<file path="config.mk">
export PLATFORM = asap7
export DESIGN_NAME = gpio_input_filter_flat
export DESIGN_NICKNAME = d
export VERILOG_FILES = /design/src/rtl/gpio_input_filter_if.sv /design/src/rtl/gpio_input_filter.sv /design/src/flat_wrapper.sv
export SDC_FILE = /design/constraint.sdc
export NUM_CORES = 1
export LEC_CHECK = 0
export BUFFER_PORTS_ARGS = -buffer_cell BUFx2_ASAP7_75t_R
export CORE_MARGIN = 1.2
export CORE_UTILIZATION = 47
export CORNER = WC
export DETAILED_ROUTE_END_ITERATION = 7
export GPL_TIMING_DRIVEN = 0
export PLACE_DENSITY = 0.78
export SLEW_MARGIN = 20
export SYNTH_ARGS = -nofsm -noshare
export SYNTH_HDL_FRONTEND = slang
export SYNTH_SLANG_ARGS = --single-unit
</file>
<file path="constraint.sdc">
# times in ps, capacitances in fF
create_clock -name HCLK -period 2620 [get_ports HCLK]
set_input_delay 393 -clock HCLK [delete_from_list [all_inputs] [get_ports HCLK]]
set_output_delay 393 -clock HCLK [all_outputs]
set_load 0.5 [all_outputs]
</file>
<file path="src/rtl/gpio_input_filter_if.sv">
// Signal bundle between the pad-side input conditioning stage and the GPIO peripheral.
// The master side drives pads and configuration, and the slave side is the filter.
interface gpio_input_filter_if #(
  parameter int NUM_GPIO    = 32,
  parameter int CNT_WIDTH   = 8,
  parameter int PRESC_WIDTH = 16
);
  logic [NUM_GPIO-1:0]    pad_in;
  logic [NUM_GPIO-1:0]    filt_en;
  logic [PRESC_WIDTH-1:0] presc_div;
  logic [CNT_WIDTH-1:0]   filt_thresh;
  logic [NUM_GPIO-1:0]    gpio_filt;
  logic [NUM_GPIO-1:0]    gpio_chg;
  logic                   sample_tick;

  modport master (
    output pad_in, filt_en, presc_div, filt_thresh,
    input  gpio_filt, gpio_chg, sample_tick
  );

  modport slave (
    input  pad_in, filt_en, presc_div, filt_thresh,
    output gpio_filt, gpio_chg, sample_tick
  );
endinterface

</file>
<file path="src/rtl/gpio_input_filter.sv">
// Per-pin pad synchroniser with optional debounce driven by a shared prescaled sample tick,
// producing a clean level vector and a one-cycle change pulse per pin.
module gpio_input_filter #(
  parameter int NUM_GPIO    = 32,
  parameter int CNT_WIDTH   = 8,
  parameter int PRESC_WIDTH = 16
) (
  input  logic                HCLK,
  input  logic                HRESET,
  gpio_input_filter_if.slave  bus
);

  logic [NUM_GPIO-1:0]    r_sync0;
  logic [NUM_GPIO-1:0]    r_sync1;
  logic [NUM_GPIO-1:0]    s_sync;
  logic [NUM_GPIO-1:0]    r_filt;
  logic [NUM_GPIO-1:0]    r_filt_d;
  logic [NUM_GPIO-1:0]    filt_next;
  logic [PRESC_WIDTH-1:0] r_presc;
  logic                   tick;
  logic [CNT_WIDTH-1:0]   r_cnt    [NUM_GPIO];
  logic [CNT_WIDTH-1:0]   cnt_next [NUM_GPIO];
  logic [CNT_WIDTH:0]     thresh_eff;

  // NOTE: sequential state uses non-blocking assignments so every flop samples pre-edge values.
  always_ff @(posedge HCLK or posedge HRESET) begin
    if (HRESET) begin
      r_sync0 <= '0;
      r_sync1 <= '0;
    end else begin
      r_sync0 <= bus.pad_in;
      r_sync1 <= r_sync0;
    end
  end

  assign s_sync = r_sync1;

  // Tick is held low in reset so nothing is evaluated before the counter runs.
  assign tick = ~HRESET & (r_presc >= bus.presc_div);

  always_ff @(posedge HCLK or posedge HRESET) begin
    if (HRESET) begin
      r_presc <= '0;
    end else if (tick) begin
      r_presc <= '0;
    end else begin
      r_presc <= r_presc + PRESC_WIDTH'(1);
    end
  end

  // One extra bit on the compare so a saturated counter still reaches the threshold.
  assign thresh_eff = (bus.filt_thresh == '0) ? (CNT_WIDTH+1)'(1)
                                              : {1'b0, bus.filt_thresh};

  // NOTE: every combinational output gets a default first, so no path can infer a latch.
  always_comb begin
    for (int i = 0; i < NUM_GPIO; i++) begin
      filt_next[i] = r_filt[i];
      cnt_next[i]  = r_cnt[i];
      if (!bus.filt_en[i]) begin
        filt_next[i] = s_sync[i];
        cnt_next[i]  = '0;
      end else if (tick) begin
        if (s_sync[i] == r_filt[i]) begin
          cnt_next[i] = '0;
        end else if (({1'b0, r_cnt[i]} + (CNT_WIDTH+1)'(1)) >= thresh_eff) begin
          filt_next[i] = s_sync[i];
          cnt_next[i]  = '0;
        end else begin
          cnt_next[i] = r_cnt[i] + CNT_WIDTH'(1);
        end
      end
    end
  end

  // NOTE: the counter array is per-pin flops rather than RAM, so it is reset with everything else.
  always_ff @(posedge HCLK or posedge HRESET) begin
    if (HRESET) begin
      r_filt   <= '0;
      r_filt_d <= '0;
      for (int i = 0; i < NUM_GPIO; i++) begin
        r_cnt[i] <= '0;
      end
    end else begin
      r_filt   <= filt_next;
      r_filt_d <= r_filt;
      for (int i = 0; i < NUM_GPIO; i++) begin
        r_cnt[i] <= cnt_next[i];
      end
    end
  end

  assign bus.gpio_filt   = r_filt;
  assign bus.gpio_chg    = r_filt ^ r_filt_d;
  assign bus.sample_tick = tick;

endmodule

</file>
<file path="src/flat_wrapper.sv">
// flat-port wrapper written by rule: the top's interface ports become plain ports
module gpio_input_filter_flat 
#(
  parameter int NUM_GPIO    = 32,
  parameter int CNT_WIDTH   = 8,
  parameter int PRESC_WIDTH = 16
)
  (HCLK, HRESET, bus_pad_in, bus_filt_en, bus_presc_div, bus_filt_thresh, bus_gpio_filt, bus_gpio_chg, bus_sample_tick);
  gpio_input_filter_if #(.NUM_GPIO(NUM_GPIO), .CNT_WIDTH(CNT_WIDTH), .PRESC_WIDTH(PRESC_WIDTH)) bus_i ();
  input  logic HCLK;
  input  logic HRESET;
  input wire logic [$bits(bus_i.pad_in)-1:0] bus_pad_in;
  input wire logic [$bits(bus_i.filt_en)-1:0] bus_filt_en;
  input wire logic [$bits(bus_i.presc_div)-1:0] bus_presc_div;
  input wire logic [$bits(bus_i.filt_thresh)-1:0] bus_filt_thresh;
  output wire logic [$bits(bus_i.gpio_filt)-1:0] bus_gpio_filt;
  output wire logic [$bits(bus_i.gpio_chg)-1:0] bus_gpio_chg;
  output wire logic [$bits(bus_i.sample_tick)-1:0] bus_sample_tick;
  assign bus_i.pad_in = bus_pad_in;
  assign bus_i.filt_en = bus_filt_en;
  assign bus_i.presc_div = bus_presc_div;
  assign bus_i.filt_thresh = bus_filt_thresh;
  assign bus_gpio_filt = bus_i.gpio_filt;
  assign bus_gpio_chg = bus_i.gpio_chg;
  assign bus_sample_tick = bus_i.sample_tick;
  gpio_input_filter #(.NUM_GPIO(NUM_GPIO), .CNT_WIDTH(CNT_WIDTH), .PRESC_WIDTH(PRESC_WIDTH)) u_core (.HCLK(HCLK), .HRESET(HRESET), .bus(bus_i));
endmodule
</file>
Word level (Yosys, flattened, before mapping)
Cells that the tools add are included.
W data, S select, Z words.
{"block": "word_totals", "regBits": 400, "out_inout_bits": 65}
{"block": "op_classes", "bitwise": 3, "reduce_logical": 33, "magnitude_cmp": 33, "n_addsub": 65, "n_eq_ne": 128, "n_mux": 258}
{"op": "$mux W8", "count": 129}
{"op": "$add A8 B1 Y9 const B", "count": 32}
{"op": "$ge A9 B9 Y1", "count": 32}
{"op": "$add A8 B1 Y8 const B", "count": 32}
{"op": "$mux W1", "count": 128}
{"op": "$ne A2 B1 Y1 const B", "count": 64}
{"op": "$reduce_and A3 Y1", "count": 32}
{"op": "$ne A2 B2 Y1 const B", "count": 32}
{"op": "$eq A1 B1 Y1", "count": 32}
{"op": "$xor A32 B32 Y32", "count": 1}
{"op": "$add A16 B1 Y16 const B", "count": 1}
{"op": "$ge A16 B16 Y1", "count": 1}
{"op": "$mux W16", "count": 1}
{"op": "$logic_not A8 Y1", "count": 1}
{"op": "$and A1 B1 Y1", "count": 1}
{"op": "$not A1 Y1", "count": 1}

Longest topological paths before layout
Gate-level depths: netlist of run 1.
{"block": "logic_depth", "depth_word": 7, "depth_mapped": 14, "depth_no_buf": 11}

Worst setup path after synthesis of run 1
Ideal clock, no wire load.
{"block": "synth_timing", "kind": "input to output", "from": "input bus_presc_div[7]", "to": "output bus_sample_tick", "path_buffers": 1, "t_arrival_ps": 663.3, "required_time_ps": 2227.0, "setup_slack_ps": 1563.7, "path_stages": 6, "path_cell_list": "XNOR2x2 > OR5x1 > AO211x2 > AO31x2 > BUFx2 > INVx1"}
{"block": "synth_between", "elab_chain_len": 2}
{"element": "from (decl)", "line_no": "flat_wrapper.sv:14", "source": "input wire logic [$bits(bus_i.presc_div)-1:0] bus_presc_div;"}
{"element": "$ge A16 B16 Y1", "line_no": "gpio_input_filter.sv:39", "source": "assign tick = ~HRESET & (r_presc >= bus.presc_div);"}
{"element": "$and A1 B1 Y1", "line_no": "gpio_input_filter.sv:39"}
{"element": "to (decl)", "line_no": "flat_wrapper.sv:18", "source": "output wire logic [$bits(bus_i.sample_tick)-1:0] bus_sample_tick;"}
Every way passes these cells.

Worst setup path in the final report of run 1
Ends and elaborated chain as after synthesis.

==> results by group, run 1 <==
Synthesis
  – Post-synthesis cell count: around 3100
  – Top cells by count, synth: DFFASRHQNx1, INVx1, AO21x1
  – Synth Flop Type: DFFASRHQNx1
  – Synth Register Bits: 400
  – Sequential element share of the synthesized area: 0.3573
  – Compound-Gate Fraction of Synth Area: 0.2636
  – Synth cell types: 50
  – Synth top area share: 0.3573
  – Synth area leader: DFFASRHQNx1
  – Ys async rst share: 1.000
  – Synthesized area: 424.4 um2
  – Largest cells by area after synthesis: DFFASRHQNx1, AO21x1, XNOR2x2, BUFx2, OA21x2
  – Most numerous cell in the Yosys netlist: DFFASRHQNx1
  – XOR/XNOR Fraction of Synth Area: 0.08997
  – Adder-Cell Fraction of Synth Area: 0.01481
  – YS warnings: 1
  – Simple-gate share of the synthesized area: 0.1973
  – Largest family of logic cells by synthesized area: compound AO/OA/AOI/OAI gates
  – Synthesized area per cell: 0.1353 um2

Setup path
  – FF-to-FF setup slack: 1833 ps
  – CP Buf/Inv Count: 4
  – Cell family with most CP delay: buffers and inverters
  – Critical-path cell list: BUFx2 > XNOR2x2 > OR5x1 > AO211x2 > AO31x2 > BUFx2 > INVx1 > BUFx2
  – R2R cell count: 10
  – CP max-delay cell: OR5x1
  – Arr. time, crit path: roughly 800 ps
  – Critical path's largest stage delay: roughly 74 ps
  – Crit end category: output port
  – CP endpoint: bus_sample_tick
  – CP Depth: 8
  – Critical Path Start: bus_presc_div[7]
  – Worst r2r dst: u_core.r_cnt[78]$_DFFE_PP0P_
  – Worst-path maximum fanout: 10
  – Critical path's most frequent cell: BUFx2
  – Critical path class: in -> out
  – Startpoint Class: input pin
  – Worst path required time: between 2000 and 2500 ps
  – FF-to-FF Start: u_core.r_presc[7]$_DFF_PP0_

STA
  – Slew HR: 0.3797
  – Final Skew: approximately 20 ps
  – Final hold violations: 0
  – Fmax: ~840 MHz
  – Setup TNS: 0 ps
  – Fin crit period: roughly 1200 ps
  – Final Max Tran Viols: 0
  – RSZ-0062 raised after global routing: no
  – Fin crit share: 0.4564
  – Tightest Pin Transition: 198.5 ps
  – Endpoints failing setup: 0

Pwr
  – Sequential Power Share: 0.351
  – Clk pwr share: 0.351
  – Peak supply drop: 0.4982 mV
  – Total power draw: about 340 uW
  – Comb pwr share: 0.298
  – NetSw: 113.2 uW
  – Internal power: between 200 and 250 uW
  – Pwr/cell area: around 700 mW/mm2
  – Switching share of power: 0.3349
  – Leak Pwr: 4.942 uW

Clock tree
  – Clock Tree Buf Depth: 3
  – Post-CTS Setup Inserts: 0
  – Post-cts sizing count: 0
  – Hold buffers post-CTS: 0
  – Clk sinks: 400
  – TritonCTS clock tree: done
  – Clock-pin slew on the worst setup and hold paths: 22 ps
  – Latest clock arrival within the worst-skew pair: about 150 ps
  – CTS Root Buffer Type: BUFx8
  – Clock buffer count from CTS: 27
  – H-Tree Level Count: 1

Place
  – Placed Area: approximately 470 um2
  – Dpl hpwl: 7464 um
  – RePlAce Congestion: about 0.6
  – PortBufs: ~150

Finish
  – Total Nets Final: 3837
  – Synth-to-layout area growth: 12.39%
  – Share of cells above drive strength 1: 0.3154
  – Fill cells: 4645
  – Final instance area: between 400 and 500 um2
  – # diodes: 0

Min path
  – Worst min path class: reg -> reg

Die
  – Io pins: around 160
  – Chip height: between 30 and 40 um
  – DIE AREA: around 0.0011 mm2
  – Initial Util: 0.4768
  – Die W: 32.45 um
  – Core area: roughly 900 um2
  – Row count: between 100 and 150

Routing
  – 1st-pass router iterations: 6
  – Post-route ant nets: 0
  – Via-per-instance ratio: 8.159
  – DRC violations left: 0
  – Drt wl/cell: 2.604 um
  – DRT Wirelength: approximately 10000 um
  – Routed vias: roughly 33000
  – Iter 0 DRT Violations: 1005

Global route
  – Vias in the first global route: 28130
  – Pin count of the biggest net entering global routing: 32
  – Global Route Usage Sum: 0.1162
  – Global-route wire length before repair: around 16000 um
  – Grt total ovfl: 0

Status
  – Outcome: complete, no violations

Job
  – Max-Cap Viols: 0
[worst reg2reg max path: stages, from the launching register on]
cell	delay [ps]
DFFASRHQNx1	117
XNOR2x2	72
OR5x1	74
AO211x2	40
AO31x2	31
BUFx2	73
BUFx2	111
NAND2x1	100
NAND2x1	63
OAI21x1	28
OA21x2	35
[registers in the layout (all words and copies together) (netlist names)]
| register | count |
|---|---|
| u_core.bus.gpio_filt | 32 |
| u_core.r_cnt | 256 |
| u_core.r_filt_d | 32 |
| u_core.r_presc | 16 |
| u_core.r_sync0 | 32 |
| u_core.r_sync1 | 32 |
[per-layer routing]
| layer | GRT usage | up-vias | wire, um |
|---|---|---|---|
| M1 | - | 11750 | - |
| M2 | 0.2783 | 18300 | 3537 |
| M3 | 0.2341 | 2540 | 5073 |
| M4 | 0.03046 | 262 | 1471 |
| M5 | 0.02563 | 6 | 399 |
| M6 | 0 | 0 | 6 |
| M7 | 0 | - | 0 |
[power groups by stage]
stage               Sequential [uW]  Clock (uW)  Combinational [uW]
detailed placement              121           0                99.9
CTS                             119         120                 100
floorplan                       121           0                79.5
global placement                122           0                97.1
global route                    119         125                 105
finish                          119         119                 101
[worst min path at each step]
stage	cells after the start	from	endpoint	slack, ps
final	1	u_core.r_sync0[5]$_DFF_PP0_	u_core.r_sync1[5]$_DFF_PP0_	56
after global routing	1	u_core.r_sync0[5]$_DFF_PP0_	u_core.r_sync1[5]$_DFF_PP0_	59
after CTS	1	u_core.r_sync0[5]$_DFF_PP0_	u_core.r_sync1[5]$_DFF_PP0_	59
after detailed placement	1	u_core.r_sync0[29]$_DFF_PP0_	u_core.r_sync1[29]$_DFF_PP0_	68
after global placement	1	u_core.r_sync0[10]$_DFF_PP0_	u_core.r_sync1[10]$_DFF_PP0_	68
after floorplan	1	u_core.r_sync0[0]$_DFF_PP0_	u_core.r_sync1[0]$_DFF_PP0_	67
[cells by family after synthesis]
logic type      Yosys count
other cells               1
simple gates            908
compound gates          982
flops                   400
xor+xnor                238
buf+inv                 569
fa+ha+maj                39
[stage by stage]
step / setup slack [ps] / hold slack, ps / utilization / std cells
6_report: 1424 / 56.28 / 0.5359 / 4027
3_3_place_gp: -409.2 / 67.89 / 0.5177 / 3961
3_5_place_dp: 1426 / 67.66 / 0.5234 / 3978
4_1_cts: 1425 / 59.12 / 0.5359 / 4027
2_1_floorplan: 267.4 / 67.23 / - / 3536
5_1_grt: 1414 / 59.08 / 0.5359 / 4027
[layout by cell type (no fill, tap or decap), drive strengths merged, types with 85 or more instances in the layout]
cell and n:
NOR2 139, OAI21 85, XOR2 93, DFFASRHQN 400, AND3 154, AO21 286
AO32 99, BUF 450, OR3 143, OA21 150, TIEHI 400, NAND2 153
INV 333, XNOR2 145, OR2 100, AND2 92
[area by class of cell]
class,count,area [um2],share of cell area
clock buffers,40,10.10,0.02118
plain buffers,244,18.41,0.03860
multi-input cells,2167,240.1,0.5034
repair buffers,166,15.85,0.03322
flip-flops and latches,400,151.6,0.3179
well taps,276,8.048,0.01687
inverters,325,14.29,0.02995
clock inverters,9,1.064,0.002231
tie cells,400,17.50,0.03668
(Power assumes the default switching activity.)
==> inputs of run 2 (changes only) <==
- clock period: 2620 -> 1110 ps (I/O delays scaled with it)
==> run 2 against run 1 <==
- combinational power up 130%
- clock-buffer cell count down 7
- via count down 0.40%
- sequential share of layout area up 0.19 points
- clock skew down 2.7 ps
- largest cell class unchanged
==> results by group, run 2 (same netlist as run 1, synthesis figures left out) <==
Status
  – Outcome: complete, no violations

Global route
  – Vias in the first global route: 28050 (-0.29%)
  – Pin count of the biggest net entering global routing: 75 (+130%)
  – Grt total ovfl: 0 (unchanged)
  – Global-route wire length before repair: 15520 um (-0.24%)
  – Global Route Usage Sum: 0.1159 (-0.0002942)

Finish
  – Number of flip-flops in the largest register: 256 (unchanged)
  – FF/Latch Area: 151.6 um2 (unchanged)
  – Most frequent cells in the layout: DFFASRHQNx1, TIEHIx1, BUFx2
  – # diodes: 0 (unchanged)
  – Top reg by flops: u_core.r_cnt
  – Share of cells above drive strength 1: 0.3130 (-0.002381)
  – Post-layout util: 0.5327 (-0.003243)
  – Multi-input gate area in the final layout: 240.1 um2 (unchanged)
  – Fill cells: 4607 (-0.82%)
  – Total Nets Final: 3826 (-0.29%)
  – Synth-to-layout area growth: 11.71%
  – Final instance area: 474.1 um2 (-0.61%)

Routing
  – DRC violations left: 0 (unchanged)
  – Routed vias: 32730 (-0.40%)
  – Drt wl/cell: 2.601 um (-0.14%)
  – DRT Wirelength: 10440 um (-0.46%)
  – 1st-pass router iterations: 5 (-1)
  – Iter 0 DRT Violations: 1034 (+2.9%)
  – Via-per-instance ratio: 8.153 (about the same)
  – Post-route ant nets: 0 (unchanged)

Pwr
  – Pwr/cell area: 1631 mW/mm2 (+130%)
  – Leak Pwr: 4.886 uW (-1.1%)
  – Peak supply drop: 1.078 mV (+120%)

Place
  – RePlAce Congestion: 0.5987 (-0.20%)
  – PortBufs: 149 (unchanged)
  – Dpl hpwl: 7377 um (-1.2%)
  – Placed Area: 464.1 um2 (-0.37%)

Clock tree
  – Clock buffer count from CTS: 25 (-7.4%)
  – Clk sinks: 400 (unchanged)
  – Post-CTS Setup Inserts: 0 (unchanged)
  – Latest clock arrival within the worst-skew pair: 144 ps (-7 ps)
  – CTS Root Buffer Type: BUFx8
  – Hold buffers post-CTS: 0 (unchanged)
  – Clock-pin slew on the worst setup and hold paths: 25 ps (+3 ps)
  – TritonCTS clock tree: done
  – Clock Tree Buf Depth: 3 (unchanged)
  – Post-cts sizing count: 0 (unchanged)
  – H-Tree Level Count: 1 (unchanged)

STA
  – Fin crit share: 0.7517
  – Final Max Tran Viols: 0 (unchanged)
  – Final hold violations: 0 (unchanged)
  – RSZ-0062 raised after global routing: no
  – Slew HR: 0.3712 (-0.008454)
  – Setup TNS: 0 ps (unchanged)
  – Fmax: 1199 MHz
  – Hold Slack: 21.76 ps (-34.53 ps)
  – Tightest Pin Transition: 201.2 ps (+2.705 ps)
  – Final Skew: 16.91 ps (-2.694 ps)
  – Fin crit period: between 800 and 900 ps
  – Endpoints failing setup: 0 (unchanged)

Die
  – Io pins: 155 (unchanged)
  – Initial Util: 0.4768 (unchanged)
  – Die W: 32.45 um (unchanged)
  – Chip height: 32.45 um (unchanged)
  – Row count: 110 (unchanged)
  – Core area: 890.1 um2 (unchanged)
  – DIE AREA: 0.001053 mm2 (unchanged)

Setup path
  – R2R cell count: 10 (unchanged)
  – Crit end category: output port
  – Startpoint Class: register
  – FF-to-FF setup slack: 329 ps (-1504 ps)
  – Worst path required time: 944 ps (-1283 ps)
  – Critical path class: reg -> out
  – Arr. time, crit path: 668 ps (-135 ps)
  – Worst-path maximum fanout: 10 (unchanged)

Min path
  – Worst min path class: in -> reg
  – Hold Path Depth: 1 (unchanged)

Job
  – Max-Cap Viols: 0 (unchanged)
run 2: critical path: stages (launching register included):
cell	delay [ps]
DFFASRHQNx1	117
XNOR2x2	71
OR5x1	74
AO211x2	40
AO31x2	30
BUFx2	67
INVx1	72
BUFx2	47
run 2: cell type report:
type                       instances  area share
tie                              400     0.03690
buffer                           244     0.03884
clock buffer                      33     0.01870
multi-input combinational       2167      0.5064
tap                              276     0.01697
sequential                       400      0.3198
inverter                         325     0.03035
timing repair buffer             157     0.02955
clock inverter                    12    0.002429
run 2: through the flow:
step / std cells / setup WS [ps] / total power (uW)
6_report: 4014 / 275.6 / 773.3
5_1_grt: 4014 / 251.9 / 798.4
4_1_cts: 4014 / 265.4 / 775.0
3_5_place_dp: 3969 / 249.5 / 513.3
3_3_place_gp: 3961 / 16.52 / 509.3
2_1_floorplan: 3536 / 306.5 / 463.7
run 2: final timing paths:
path | startpoint | to
setup reg to reg | u_core.r_presc[7]$_DFF_PP0_ | u_core.r_cnt[73]$_DFFE_PP0P_
setup / recovery | u_core.r_presc[7]$_DFF_PP0_ | bus_sample_tick
min in group asynchronous | HRESET | u_core.r_presc[14]$_DFF_PP0_
hold reg to reg | u_core.r_sync0[29]$_DFF_PP0_ | u_core.r_sync1[29]$_DFF_PP0_
max in group asynchronous | HRESET | u_core.r_cnt[0]$_DFFE_PP0P_
hold / removal | bus_pad_in[27] | u_core.r_sync0[27]$_DFF_PP0_
run 2: where the power goes:
| part | switching, uW | leakage, uW | internal (uW) |
|---|---|---|---|
| clock | 126 | 0.209 | 136 |
| combinational | 117 | 3.84 | 110 |
| sequential | 23.2 | 0.837 | 255 |
run 2: metal layers:
metal	wire (um)	GRT usage
M2	3495	0.2735
M4	1499	0.03459
M5	279	0.01776
M7	8	0.0007974
M3	5126	0.2383
M6	30	0.001299
==> inputs of run 3 (changes only) <==
- ABC_AREA: not set -> 1
- PLACE_DENSITY: 0.78 -> 0.8
- clock period: 1110 -> 757 ps (I/O delays scaled with it)
==> run 3 against run 2 <==
- critical path depth increased by 2
- area after synthesis is 1.3% higher
- sequential share of layout area down 0.74 points
- largest cell class unchanged
==> results by group, run 3 <==
Place
  – RePlAce Congestion: 0.5848 (-2.3%)
  – Place WS: -21.19 ps (-270.7 ps)
  – PortBufs: 151 (+1.3%)
  – Placed cell count: 4084 (+2.9%)
  – Dpl hpwl: 6687 um (-9.4%)

Min path
  – Worst Min Path Start: bus_filt_en[27]
  – Worst min path class: in -> reg

Die
  – Core area: 904.7 um2 (+1.6%)
  – Io pins: 155 (unchanged)
  – Initial Util: 0.4753 (-0.001503)
  – DIE AREA: 0.001066 mm2 (+1.2%)
  – Chip height: 32.65 um (+0.61%)
  – Die W: 32.65 um (+0.61%)
  – Row count: 111 (+0.91%)

Setup path
  – Critical path's largest stage delay: 113 ps (-4 ps)
  – Critical-path cell list: XNOR2x2 > NOR2x1 > AND2x2 > OAI21x1 > AOI21x1 > OAI21x1 > AOI21x1 > BUFx12f > BUFx2
  – FF-to-FF Start: u_core.r_presc[6]$_DFF_PP0_
  – Startpoint Class: register
  – Cell family with most CP delay: compound AO/OA/AOI/OAI gates
  – CP Buf/Inv Count: 2 (-1)
  – Worst-path maximum fanout: 28 (+18)
  – Critical Path Start: u_core.r_presc[6]$_DFF_PP0_
  – Arr. time, crit path: 610 ps (-58 ps)
  – Crit end category: output port
  – FF-to-FF setup slack: 66 ps (-262 ps)
  – CP max-delay cell: DFFASRHQNx1
  – Worst path required time: 643 ps (-300 ps)
  – Critical path class: reg -> out

Finish
  – Number of flip-flops in the largest register: 256 (unchanged)
  – Fin cells: 4193 (+4.5%)
  – Post-layout util: 0.5366 (+0.003914)
  – Most frequent cells in the layout: INVx1, NAND2x1, DFFASRHQNx1, TIEHIx1, OAI21x1
  – # diodes: 0 (unchanged)
  – Total Nets Final: 4004 (+4.7%)
  – Synth-to-layout area growth: 12.88%
  – FF/Latch Area: 151.6 um2 (unchanged)
  – Multi-input gate area in the final layout: 247.7 um2 (+3.2%)
  – Top reg by flops: u_core.r_cnt
  – Commonest non-fill, non-tap cell in the layout: INVx1
  – Share of cells above drive strength 1: 0.2184 (-0.09461)
  – Fill cells: 4683 (+1.6%)

Routing
  – M2 WL: 3065 um (-12%)
  – M4 routed WL: 1023 um (-32%)
  – Iter 0 DRT Violations: 531 (-49%)
  – Via-per-instance ratio: 6.921 (-15%)
  – M3 wire len: 4531 um (-12%)
  – Drt wl/cell: 2.121 um (-18%)
  – Routed vias: 29020 (-11%)
  – 1st-pass router iterations: 4 (-1)
  – DRC violations left: 0 (unchanged)
  – Max Used Layer: M6
  – Post-route ant nets: 0 (unchanged)
  – DRT Wirelength: 8893 um (-15%)

Synthesis
  – Synth cell types: 37 (-26%)
  – Synth area leader: DFFASRHQNx1
  – Synth Register Bits: 400 (unchanged)
  – Post-synthesis cell count: 3245 (+3.4%)
  – Top cells by count, synth: INVx1, NAND2x1, DFFASRHQNx1
  – Synthesized area per cell: 0.1325 um2 (-2.1%)
  – Largest cells by area after synthesis: DFFASRHQNx1, OAI21x1, NAND2x1, XOR2x2, NOR2x1
  – Most numerous cell in the Yosys netlist: INVx1
  – Ys async rst share: 1.000 (unchanged)
  – Synthesized area: 430.0 um2 (+1.3%)
  – Sequential element share of the synthesized area: 0.3526 (-0.004639)
  – Synth Flop Type: DFFASRHQNx1
  – Synth top area share: 0.3526 (-0.004639)
  – YS warnings: 1 (unchanged)

STA
  – RSZ-0062 raised after global routing: no
  – Final Max Tran Viols: 0 (unchanged)
  – Fin crit share: 0.9554
  – Fin crit period: 723.2 ps
  – Final Skew: 17.85 ps (+0.9428 ps)
  – Fmax: between 1000 and 1500 MHz
  – Endpoints failing setup: 0 (unchanged)
  – Slew HR: 0.4348 (+0.06357)
  – Tightest Pin Transition: 180.9 ps (-20.34 ps)
  – Worst Setup Slack, final: 33.78 ps (-241.8 ps)
  – Final hold violations: 0 (unchanged)

Clock tree
  – CTS Root Buffer Type: BUFx8
  – Clock-pin slew on the worst setup and hold paths: 23 ps (-2 ps)
  – TritonCTS clock tree: done
  – H-Tree Level Count: 1 (unchanged)
  – Clock Tree Buf Depth: 3 (unchanged)
  – Clock buffer count from CTS: 25 (unchanged)
  – Post-cts sizing count: 0 (unchanged)
  – Clk sinks: 400 (unchanged)
  – Latest clock arrival within the worst-skew pair: 144 ps (about the same)

Pwr
  – Sequential Power Share: 0.349 (-0.012)
  – Comb pwr share: 0.326 (+0.027)
  – Leak Pwr: 4.923 uW (+0.74%)
  – Switching share of power: 0.3633 (+0.01831)
  – Clk pwr share: 0.325 (-0.015)
  – Pwr/cell area: 2468 mW/mm2 (+51%)
  – NetSw: 435.3 uW (+63%)
  – Internal power: 757.8 uW (+51%)
  – Total power draw: 1198 uW (+55%)
  – Peak supply drop: 1.679 mV (+56%)

Global route
  – Pin count of the biggest net entering global routing: 79 (+5.3%)
  – Global Route Usage Sum: 0.09979 (-0.01611)
  – Global-route wire length before repair: 13850 um (-11%)
  – Grt total ovfl: 0 (unchanged)
  – Vias in the first global route: 26810 (-4.4%)

Job
  – Max-Cap Viols: 0 (unchanged)

Status
  – Outcome: complete, no violations
run 3: cell count changes after synthesis, sizes merged, moves of 84 or more:
cell | before | now
OR3 | 143 | 59
NAND3 | 8 | 93
NOR2 | 139 | 280
NAND2 | 153 | 517
AO21 | 286 | 79
XNOR2 | 145 | 16
OA21 | 150 | 26
OAI21 | 85 | 384
XOR2 | 93 | 252
BUF | 244 | 74
AOI21 | 62 | 174
AND3 | 154 | 25
AO32 | 99 | 0
INV | 325 | 547
run 3: final cells by class:
type	count	area share
Buffer	72	0.01258
Timing Repair Buffer	229	0.03989
Inverter	547	0.05043
Tie cell	400	0.03604
Multi-Input combinational cell	2223	0.5104
Tap cell	278	0.01670
Clock inverter	6	0.001682
Clock buffer	38	0.01994
Sequential cell	400	0.3124
run 3: tightest hold or removal path: cells and delay by family:
family | cells | cell delay (ps)
AOI/OAI and AO/OA | 2 | 43
buffers and inverters | 1 | 25
run 3: cells by family after synthesis:
family | share of synthesized area
and+or+nand+nor | 0.2564
buffers and inverters | 0.07117
DFF | 0.3526
other | 0.0001017
xor gates and xnor gates | 0.09995
adders and majority gates | 0.01156
AOI/OAI and AO/OA | 0.2082
run 3: metrics by stage:
step	setup TNS (ps)	hold WS, ps	cell area (um2)
global placement	-109952	67.38	466.6
floorplan	0	67.23	447.5
finish	0	17.24	485.4
global route	0	10.23	485.4
detailed placement	-99.64	67.89	470.2
CTS	0	8.346	485.3
run 3: power groups by stage:
stage | logic, uW | clock network [uW] | registers, uW
after global placement | 379 | 0 | 426
after global routing | 412 | 410 | 420
after detailed placement | 387 | 0 | 425
after CTS | 393 | 395 | 418
final | 391 | 389 | 418
after floorplan | 312 | 0 | 420
run 3: final timing paths:
check / end / cells past startpoint
min in group asynchronous: u_core.r_presc[7]$_DFF_PP0_ / 3
max in group asynchronous: u_core.r_cnt[95]$_DFFE_PP0P_ / 5
worst min-delay path: u_core.r_cnt[35]$_DFFE_PP0P_ / 3
worst min register to register: u_core.r_sync1[24]$_DFF_PP0_ / 1
worst max-delay path: bus_sample_tick / 9
worst max register to register: u_core.r_cnt[129]$_DFFE_PP0P_ / 14
run 3: repair_timing:
action,CTS,global route
hold buffers,65,0
cloned,0,0
hold endpoints to repair,62,0
setup buffers,0,2
setup endpoints to repair,1,1
run 3: per-layer routing:
metal / vias to the layer above / GRT usage
M7: - / 0
M6: 0 / 0
M5: 2 / 0.01839
M4: 155 / 0.02391
M3: 1495 / 0.2125
M2: 16270 / 0.2301
M1: 11100 / -
